--- src/rtl/mdu_sequencer.sv ---
// Multiply/divide unit for the E stage: HI/LO registers plus a fixed-latency busy sequencer.
// Optional build macro MDU_DIVZERO_GUARD_EN shortens divide-by-zero to one busy cycle with no HI/LO write.
module mdu_sequencer #(
  parameter int MULT_CYCLES = 5,
  parameter int DIV_CYCLES  = 10
) (
  input  logic        clk,
  input  logic        reset,
  input  logic [2:0]  md_op,
  input  logic [31:0] rs_val,
  input  logic [31:0] rt_val,
  input  logic        md_use_d,
  output logic        start,
  output logic        busy,
  output logic        stall_req,
  output logic [31:0] hi,
  output logic [31:0] lo
);

  localparam int MAX_CYCLES = (MULT_CYCLES > DIV_CYCLES) ? MULT_CYCLES : DIV_CYCLES;
  localparam int CW         = $clog2(MAX_CYCLES + 1);

`ifdef MDU_DIVZERO_GUARD_EN
  localparam bit DIVZERO_GUARD = 1'b1;
`else
  localparam bit DIVZERO_GUARD = 1'b0;
`endif

  typedef enum logic [1:0] {
    S_IDLE = 2'd0,
    S_MUL  = 2'd1,
    S_DIV  = 2'd2
  } state_t;

  state_t        state_r, state_nxt_s;
  logic [CW-1:0] cnt_r, cnt_nxt_s;
  logic          busy_r;
  logic [31:0]   a_r, b_r, hi_r, lo_r;
  logic          sgn_r, wr_r;
  logic          start_s, is_mul_s, is_sgn_s, div0_s, done_s;
  logic [31:0]   a_mag_s, b_mag_s, q_mag_s, r_mag_s, q_s, r_s;
  logic [63:0]   prod_mag_s, prod_s, res_s;
  logic          neg_s;

  // Decode the E-stage opcode into multiply/signed flags
  always_comb begin
    is_mul_s = 1'b0;
    is_sgn_s = 1'b0;
    case (md_op)
      3'd1: begin is_mul_s = 1'b1; is_sgn_s = 1'b1; end
      3'd2: begin is_mul_s = 1'b1; is_sgn_s = 1'b0; end
      3'd3: begin is_mul_s = 1'b0; is_sgn_s = 1'b1; end
      3'd4: begin is_mul_s = 1'b0; is_sgn_s = 1'b0; end
      default: begin is_mul_s = 1'b0; is_sgn_s = 1'b0; end
    endcase
  end

  // Handshake outputs: start only when idle, stall covers start cycle and every busy cycle
  always_comb begin
    start_s   = (md_op >= 3'd1) && (md_op <= 3'd4) && (state_r == S_IDLE);
    div0_s    = !is_mul_s && (rt_val == 32'd0);
    done_s    = (state_r != S_IDLE) && (cnt_r == CW'(1));
    stall_req = md_use_d & (start_s | busy_r);
  end

  // Next-state and counter sequencing
  always_comb begin
    state_nxt_s = state_r;
    cnt_nxt_s   = cnt_r;
    case (state_r)
      S_IDLE: begin
        if (start_s) begin
          if (is_mul_s) begin
            state_nxt_s = S_MUL;
            cnt_nxt_s   = CW'(MULT_CYCLES);
          end else if (DIVZERO_GUARD && div0_s) begin
            state_nxt_s = S_DIV;
            cnt_nxt_s   = CW'(1);
          end else begin
            state_nxt_s = S_DIV;
            cnt_nxt_s   = CW'(DIV_CYCLES);
          end
        end else begin
          state_nxt_s = S_IDLE;
          cnt_nxt_s   = cnt_r;
        end
      end
      S_MUL, S_DIV: begin
        if (cnt_r == CW'(1)) begin
          state_nxt_s = S_IDLE;
          cnt_nxt_s   = CW'(0);
        end else begin
          state_nxt_s = state_r;
          cnt_nxt_s   = cnt_r - CW'(1);
        end
      end
      default: begin
        state_nxt_s = S_IDLE;
        cnt_nxt_s   = CW'(0);
      end
    endcase
  end

  // State, counter and busy registers
  always_ff @(posedge clk or posedge reset) begin
    if (reset) begin
      state_r <= S_IDLE;
      cnt_r   <= CW'(0);
      busy_r  <= 1'b0;
    end else begin
      state_r <= state_nxt_s;
      cnt_r   <= cnt_nxt_s;
      busy_r  <= (state_nxt_s != S_IDLE);
    end
  end

  // Sign-magnitude arithmetic shared by the signed and unsigned multiply/divide paths
  always_comb begin
    a_mag_s    = (sgn_r && a_r[31]) ? (32'd0 - a_r) : a_r;
    b_mag_s    = (sgn_r && b_r[31]) ? (32'd0 - b_r) : b_r;
    neg_s      = sgn_r & (a_r[31] ^ b_r[31]);
    prod_mag_s = {32'd0, a_mag_s} * {32'd0, b_mag_s};
    prod_s     = neg_s ? (64'd0 - prod_mag_s) : prod_mag_s;
    q_mag_s    = a_mag_s / b_mag_s;
    r_mag_s    = a_mag_s % b_mag_s;
    q_s        = neg_s ? (32'd0 - q_mag_s) : q_mag_s;
    r_s        = (sgn_r && a_r[31]) ? (32'd0 - r_mag_s) : r_mag_s;
    if (state_r == S_MUL) begin
      res_s = prod_s;
    end else if (b_r == 32'd0) begin
      res_s = {a_r, 32'hFFFF_FFFF};
    end else begin
      res_s = {r_s, q_s};
    end
  end

  // Operand capture and HI/LO update (result write or mthi/mtlo when idle)
  always_ff @(posedge clk or posedge reset) begin
    if (reset) begin
      a_r   <= 32'd0;
      b_r   <= 32'd0;
      sgn_r <= 1'b0;
      wr_r  <= 1'b0;
      hi_r  <= 32'd0;
      lo_r  <= 32'd0;
    end else begin
      if (start_s) begin
        a_r   <= rs_val;
        b_r   <= rt_val;
        sgn_r <= is_sgn_s;
        wr_r  <= !(DIVZERO_GUARD && div0_s);
      end
      if (done_s && wr_r) begin
        hi_r <= res_s[63:32];
        lo_r <= res_s[31:0];
      end else if (state_r == S_IDLE) begin
        case (md_op)
          3'd5:    hi_r <= rs_val;
          3'd6:    lo_r <= rs_val;
          default: begin hi_r <= hi_r; lo_r <= lo_r; end
        endcase
      end
    end
  end

  assign start = start_s;
  assign busy  = busy_r;
  assign hi    = hi_r;
  assign lo    = lo_r;

endmodule

--- config.mk ---
export PLATFORM = ihp-sg13g2
export DESIGN_NAME = mdu_sequencer
export DESIGN_NICKNAME = d
export VERILOG_FILES = /design/src/rtl/mdu_sequencer.sv
export SDC_FILE = /design/constraint.sdc
export NUM_CORES = 2
export LEC_CHECK = 0
export BUFFER_PORTS_ARGS = -buffer_cell sg13g2_buf_2
export CAP_MARGIN = 20
export CORE_ASPECT_RATIO = 1.4
export CORE_MARGIN = 24
export CORE_UTILIZATION = 35
export DETAILED_ROUTE_END_ITERATION = 6
export PLACE_DENSITY = 0.46
export SLEW_MARGIN = 10
export SYNTH_ARGS = -nofsm -noshare
export SYNTH_HDL_FRONTEND = slang
export SYNTH_SLANG_ARGS = --single-unit
export TNS_END_PERCENT = 5
--- constraint.sdc ---
create_clock -name clk -period 49.5 [get_ports clk]
set_input_delay 4.95 -clock clk [delete_from_list [all_inputs] [get_ports clk]]
set_output_delay 4.95 -clock clk [all_outputs]
set_load 0.01 [all_outputs]
======== Word-level counts from Yosys, hierarchy flattened ========
Index checks and enable logic that the tools add are counted.
word-level totals
  word-level logic and storage cells ...... 74
  output and inout port bits .............. 67
  flip-flop bits (word level) ............. 137
cells by class
  multiply operators ...................... 1
  reduce and logical (&&, ||, !) cells .... 18
  eq/ne operators ......................... 9
  magnitude comparators ................... 2
  bitwise gates (word level) .............. 4
  add/sub/neg operators ................... 6
  div/mod/pow operators ................... 2
  muxes and demuxes ....................... 23
operators with widths
  operator                 number
  $mux W32                 10
  $mux W64                 3
  $sub A1 B32 Y32 const A  4
  $mul A32 B32 Y64         1
  $sub A1 B64 Y64 const A  1
  $div A32 B32 Y32         1
  $logic_not A32 Y1        1
  $mod A32 B32 Y32         1
  $mux W4                  3
  $reduce_bool A2 Y1       5
  $pmux W4 S2              1
  $eq A3 B2 Y1 const B     2
  $eq A3 B3 Y1 const B     2
  $logic_and A1 B1 Y1      6
  $mux W2                  3
  $reduce_or A2 Y1         3
  $eq A4 B1 Y1 const B     1
  $pmux W2 S2              1
  $reduce_and A2 Y1        2
  $sub A4 B1 Y4 const B    1
  $eq A3 B1 Y1 const B     1
  $ge A3 B1 Y1 const B     1
  $le A3 B3 Y1 const B     1
  $and A1 B1 Y1            2
  7 further kinds          8

======== Longest topological paths before layout ========
  depth in word-level cells ............... 8
  gate-level depth with buffers ........... 437
  depth with buffers taken out ............ 272

======== Worst setup path before layout ========
Ideal clock, no wire load.
  kind .................................... register to register
  from .................................... reg a_r[0]
  to ...................................... reg hi_r[30] (netlist: hi[30])
  library setup time ...................... 132 ps
  arrival ................................. 42843 ps
  clock period less this slack ............ 42974 ps
  setup slack ............................. 6526 ps
  stages on the path, launching flop included .. 424
  cells stage by stage .................... dfrbpq_1 -> buf_16 -> nor4_2 -> and3_2 -> buf_8 -> and4_2 -> buf_8 -> a21o_1 -> buf_4 -> nand3_1 -> buf_8 -> a221oi_1 -> nand3b_1 -> buf_8 -> nand4_1 -> a21o_1 -> buf_4 -> a21o_1 -> [388 not listed] -> a21o_2 -> buf_8 -> a21oi_2 -> o21ai_1 -> buf_2 -> a21o_2 -> buf_8 -> nand2_2 -> buf_4 -> o21ai_1 -> buf_2 -> nor4_2 -> nand4_1 -> buf_4 -> buf_16 -> o21ai_1 -> xnor2_1 -> a22oi_1
on the way
  word-level cells in the longest chain between the ends .. 8
  elaborated cells on any way between the ends .. 11
  classes of those cells .................. 3 x add/sub; 1 x mul; 1 x div; 6 x mux
ends and longest elaborated chain
  item                    line  RTL
  from (decl)             38    logic [31:0] a_r, b_r, hi_r, lo_r;
  from (signal assigned)  148   a_r <= rs_val;
  $sub A1 B32 Y32         119   a_mag_s = (sgn_r && a_r[31]) ? (32'd0 - a_r) : a_r;
  $mux W32 *              119
  $mod A32 B32 Y32        125   r_mag_s = a_mag_s % b_mag_s;
  $sub A1 B32 Y32         127   r_s = (sgn_r && a_r[31]) ? (32'd0 - r_mag_s) : r_mag_s;
  $mux W32                127
  $mux W64                130   end else if (b_r == 32'd0) begin
  $mux W64 *              128   if (state_r == S_MUL) begin
  $mux W32 *              153   if (done_s && wr_r) begin
  to (signal assigned)    154   hi_r <= res_s[63:32];
  to (signal assigned)    158   3'd5: hi_r <= rs_val;
  to (signal assigned)    160   default: begin hi_r <= hi_r; lo_r <= lo_r; end
  to (decl)               38
Every way passes the cells marked *; elsewhere a longest branch is shown, timed or not.
A chain may end at the register's enable or synchronous reset.

======== Worst setup path in the final report ========
  from .................................... reg b_r[6]
  to ...................................... reg hi_r[25] (netlist: hi[25])
on the way
  word-level cells in the longest chain between the ends .. 8
  elaborated cells on any way between the ends .. 12
  classes of those cells .................. 3 x add/sub; 1 x mul; 1 x div; 6 x mux; 1 x reduce/logical
ends and longest elaborated chain
  item                    line  RTL
  from (decl)             38
  from (signal assigned)  149   b_r <= rt_val;
  $sub A1 B32 Y32         120   b_mag_s = (sgn_r && b_r[31]) ? (32'd0 - b_r) : b_r;
  $mux W32                120
  $mod A32 B32 Y32        125
  $sub A1 B32 Y32         127
  $mux W32                127
  $mux W64                130
  $mux W64 *              128
  $mux W32 *              153
Marks and branches as above.

==> results.json <==
{
  "status": "finished, violations left",
  "violations": "fanout limit",
  "setup_viol": 0,
  "worstHoldPathType": "register to register",
  "cts.sink_count": 137,
  "hold_depth": 2,
  "grt_usage": 0.143,
  "coreArea_mm2": 0.586,
  "syn_area_mm2": 0.206,
  "r2r-end": "hi[25]",
  "firstDrtPassIters": 5,
  "design_area_mm2": 0.194,
  "synth_area_leader_cell": "xnor2_1",
  "via_per_inst": 7.20,
  "drive_gt1_frac": 0.0560,
  "nNetsFinal": 18900,
  "first_global_vias": 117000,
  "holdBufCountCts": 0,
  "rows": 239,
  "cp.arrival_ns": 47.92,
  "clk_latency_ns": 0.33,
  "cts.root.buffer_cell": "buf_16",
  "required_ns": 49.69,
  "grt-ovfl-total": 0,
  "wl_um": 778000,
  "place_ws_ns": -2.17,
  "synth_flop_cell": "dfrbpq_1",
  "start_kind": "register",
  "whs_ns": 0.321,
  "place_congestion": 0.621,
  "cts_buffer_depth": 3,
  "r2r_slack_ns": 1.77,
  "antenna_found_initial": 18,
  "synthCells": 18900,
  "synth.distinct_cells": 50,
  "dieArea_mm2": 0.666,
  "final.setup.tns_ns": 0,
  "reg2reg_from": "b_r[6]",
  "ff2ff_path_depth": 334,
  "drc_errors": 0,
  "fin_crit_ns": 47.73,
  "fin_skew_ns": 0.0283,
  "initial_utilization": 0.352,
  "placed_area_mm2": 0.186,
  "syn_area_per_cell_um2": 10.9,
  "hold_violations": 0,
  "critical_path.max_stage_delay_ns": 0.33,
  "cts_max_level": 5,
  "synth-seq-cells": 137,
  "drtIter0Drc": 13800,
  "n_fill_cell": 41500,
  "synth_fp_nets": 19000,
  "cts_buffers": 49,
  "rsz0062_at_grt": "true",
  "path_class": "register to register",
  "synth.top_cell.area_share": 0.176,
  "ys.warnings.count": 1,
  "tightest_slew_ns": 1.59,
  "tritoncts": "built",
  "holdCritStartpoint": "hi[2]",
  "grt_pass1_wl_um": 1050000,
  "end_kind": "register",
  "grt_max_degree": 17,
  "design.portCount": 137,
  "maxSlewViolCount": 0,
  "final_antenna_net_count": 0,
  "clk_pin_slew_ns": 0.02,
  "min_to": "hi[2]",
  "synthToLayoutAreaGrowth_pct": -6.08,
  "synth_area_leaders": "xnor2_1, nor2_1, o21ai_1, nand2_1, buf_8",
  "period_share": 0.964,
  "die_width_um": 697,
  "cpMaxStageDelayCell": "nor4_1",
  "wire_per_inst_um": 41.2,
  "place_hpwl_um": 672000,
  "port-buffer-count": 136,
  "synth_seq_area_share": 0.0326,
  "setup_ws_ns": 1.77,
  "cp_max_fo": 8,
  "drv_fanout": 5,
  "well_tap_count": 0,
  "drv_cap": 0,
  "routed-via-count": 136000,
  "clock.fmax_ghz": 0.0210,
  "maxSlewHeadroom": 0.368,
  "die_h_um": 956,
  "cp_common_cell": "o21ai_1"
}
[cell usage in the layout, fill, tap and decap left out, types with 22 or more instances in the layout]
master and n:
nand2_1 2114, a21oi_1 1408, nand2_2 62, and2_1 404, a21o_2 47, nand3_1 500
nor4_1 110, nor3_1 394, nand3b_1 74, or3_1 105, or2_1 251, buf_1 1964
and3_1 119, buf_16 49, and3_2 41, and4_1 64, nor2b_1 236, a21oi_2 126
nor2_1 2458, nand4_1 180, mux2_1 195, nor4_2 55, inv_1 454, a221oi_1 402
nor3_2 49, nor2_2 74, nand2b_1 390, a22oi_1 310, a21o_1 491, inv_2 25
o21ai_1 1878, buf_2 361, buf_8 22, or4_1 68, buf_4 32, dfrbpq_1 134
xor2_1 594, xnor2_1 2493
[layout make-up]
| class | instances | area [µm²] | share of cell area |
|---|---|---|---|
| diodes | 12 | 65.3 | 0.000337 |
| clock buffers | 49 | 2220 | 0.0115 |
| clock inverters | 9 | 49.0 | 0.000253 |
| inverters | 475 | 2670 | 0.0138 |
| multi-input cells | 15800 | 163000 | 0.844 |
| flip-flops and latches | 137 | 6720 | 0.0347 |
| repair buffers | 2379 | 18500 | 0.0956 |
[through the flow]
step	util	cells
finish	0.331	18900
global route	0.330	18800
CTS	0.323	18400
detailed placement	0.318	18300
global placement	0.318	18300
floorplan	-	18900
[critical path: cells and delay by family (launching register included)]
| family | cells | cell delay, ns |
|---|---|---|
| buffers and inverters | 69 | 8.71 |
| muxes | 2 | 0.32 |
| AOI/OAI and AO/OA | 162 | 23.37 |
| and+or+nand+nor | 84 | 12.28 |
| xor gates and xnor gates | 17 | 2.63 |
| DFF | 1 | 0.23 |
[logic make-up (layout without fill, tap and decap cells)]
logic type | Yosys count | in the layout | synth area share
mux | 209 | 209 | 0.0186
flops | 137 | 137 | 0.0326
buf+inv | 2971 | 2912 | 0.177
xor+xnor | 3087 | 3087 | 0.217
simple gates | 7840 | 7840 | 0.324
compound gates | 4662 | 4662 | 0.231
other cells | 0 | 12 | 0
[flip-flops by register name (all words and copies together) (netlist names)]
signal / count
state_r: 2
lo: 32
hi: 32
wr_r: 1
cnt_r: 4
b_r: 32
sgn_r: 1
a_r: 32
busy: 1
[synth_stat cells (74+ instances only)]
cell type and n:
a21o_1 499, a21oi_1 1421, a21oi_2 113, a221oi_1 402
a22oi_1 310, and2_1 408, and3_1 120, buf_1 991
buf_2 381, buf_4 505, buf_8 561, dfrbpq_1 137
inv_1 447, mux2_1 197, nand2_1 2123, nand2b_1 393
nand3_1 500, nand3b_1 74, nand4_1 180, nor2_1 2471
nor2b_1 240, nor3_1 404, nor4_1 118, o21ai_1 1878
or2_1 254, or3_1 110, xnor2_1 2493, xor2_1 594
[worst max path at each step]
stage	from	to	slack, ns
global route	b_r[8]	hi[25]	-0.80
finish	b_r[6]	hi[25]	1.77
CTS	b_r[16]	hi[25]	0.005
floorplan	a_r[0]	hi[30]	6.53
global placement	b_r[6]	hi[25]	-2.01
detailed placement	b_r[1]	hi[25]	-2.17
[timing repair]
action / CTS / global route
endpoints found under the setup margin: 64 / 64
gates resized for setup: 13 / 159
endpoints found under the hold margin: 0 / 0
setup buffers: 79 / 457
pin swaps: 40 / 320
[metal layers]
layer   GRT usage  routed length [µm]  vias up
Metal5    0.00541               10100        -
Metal4     0.0386              118000      335
Metal2      0.343              348000    64300
Metal1          -                   -    62400
Metal3      0.201              301000     8812
Power is not shown: default switching activity piles up to over one toggle a cycle in this logic, so the estimate is an artifact.
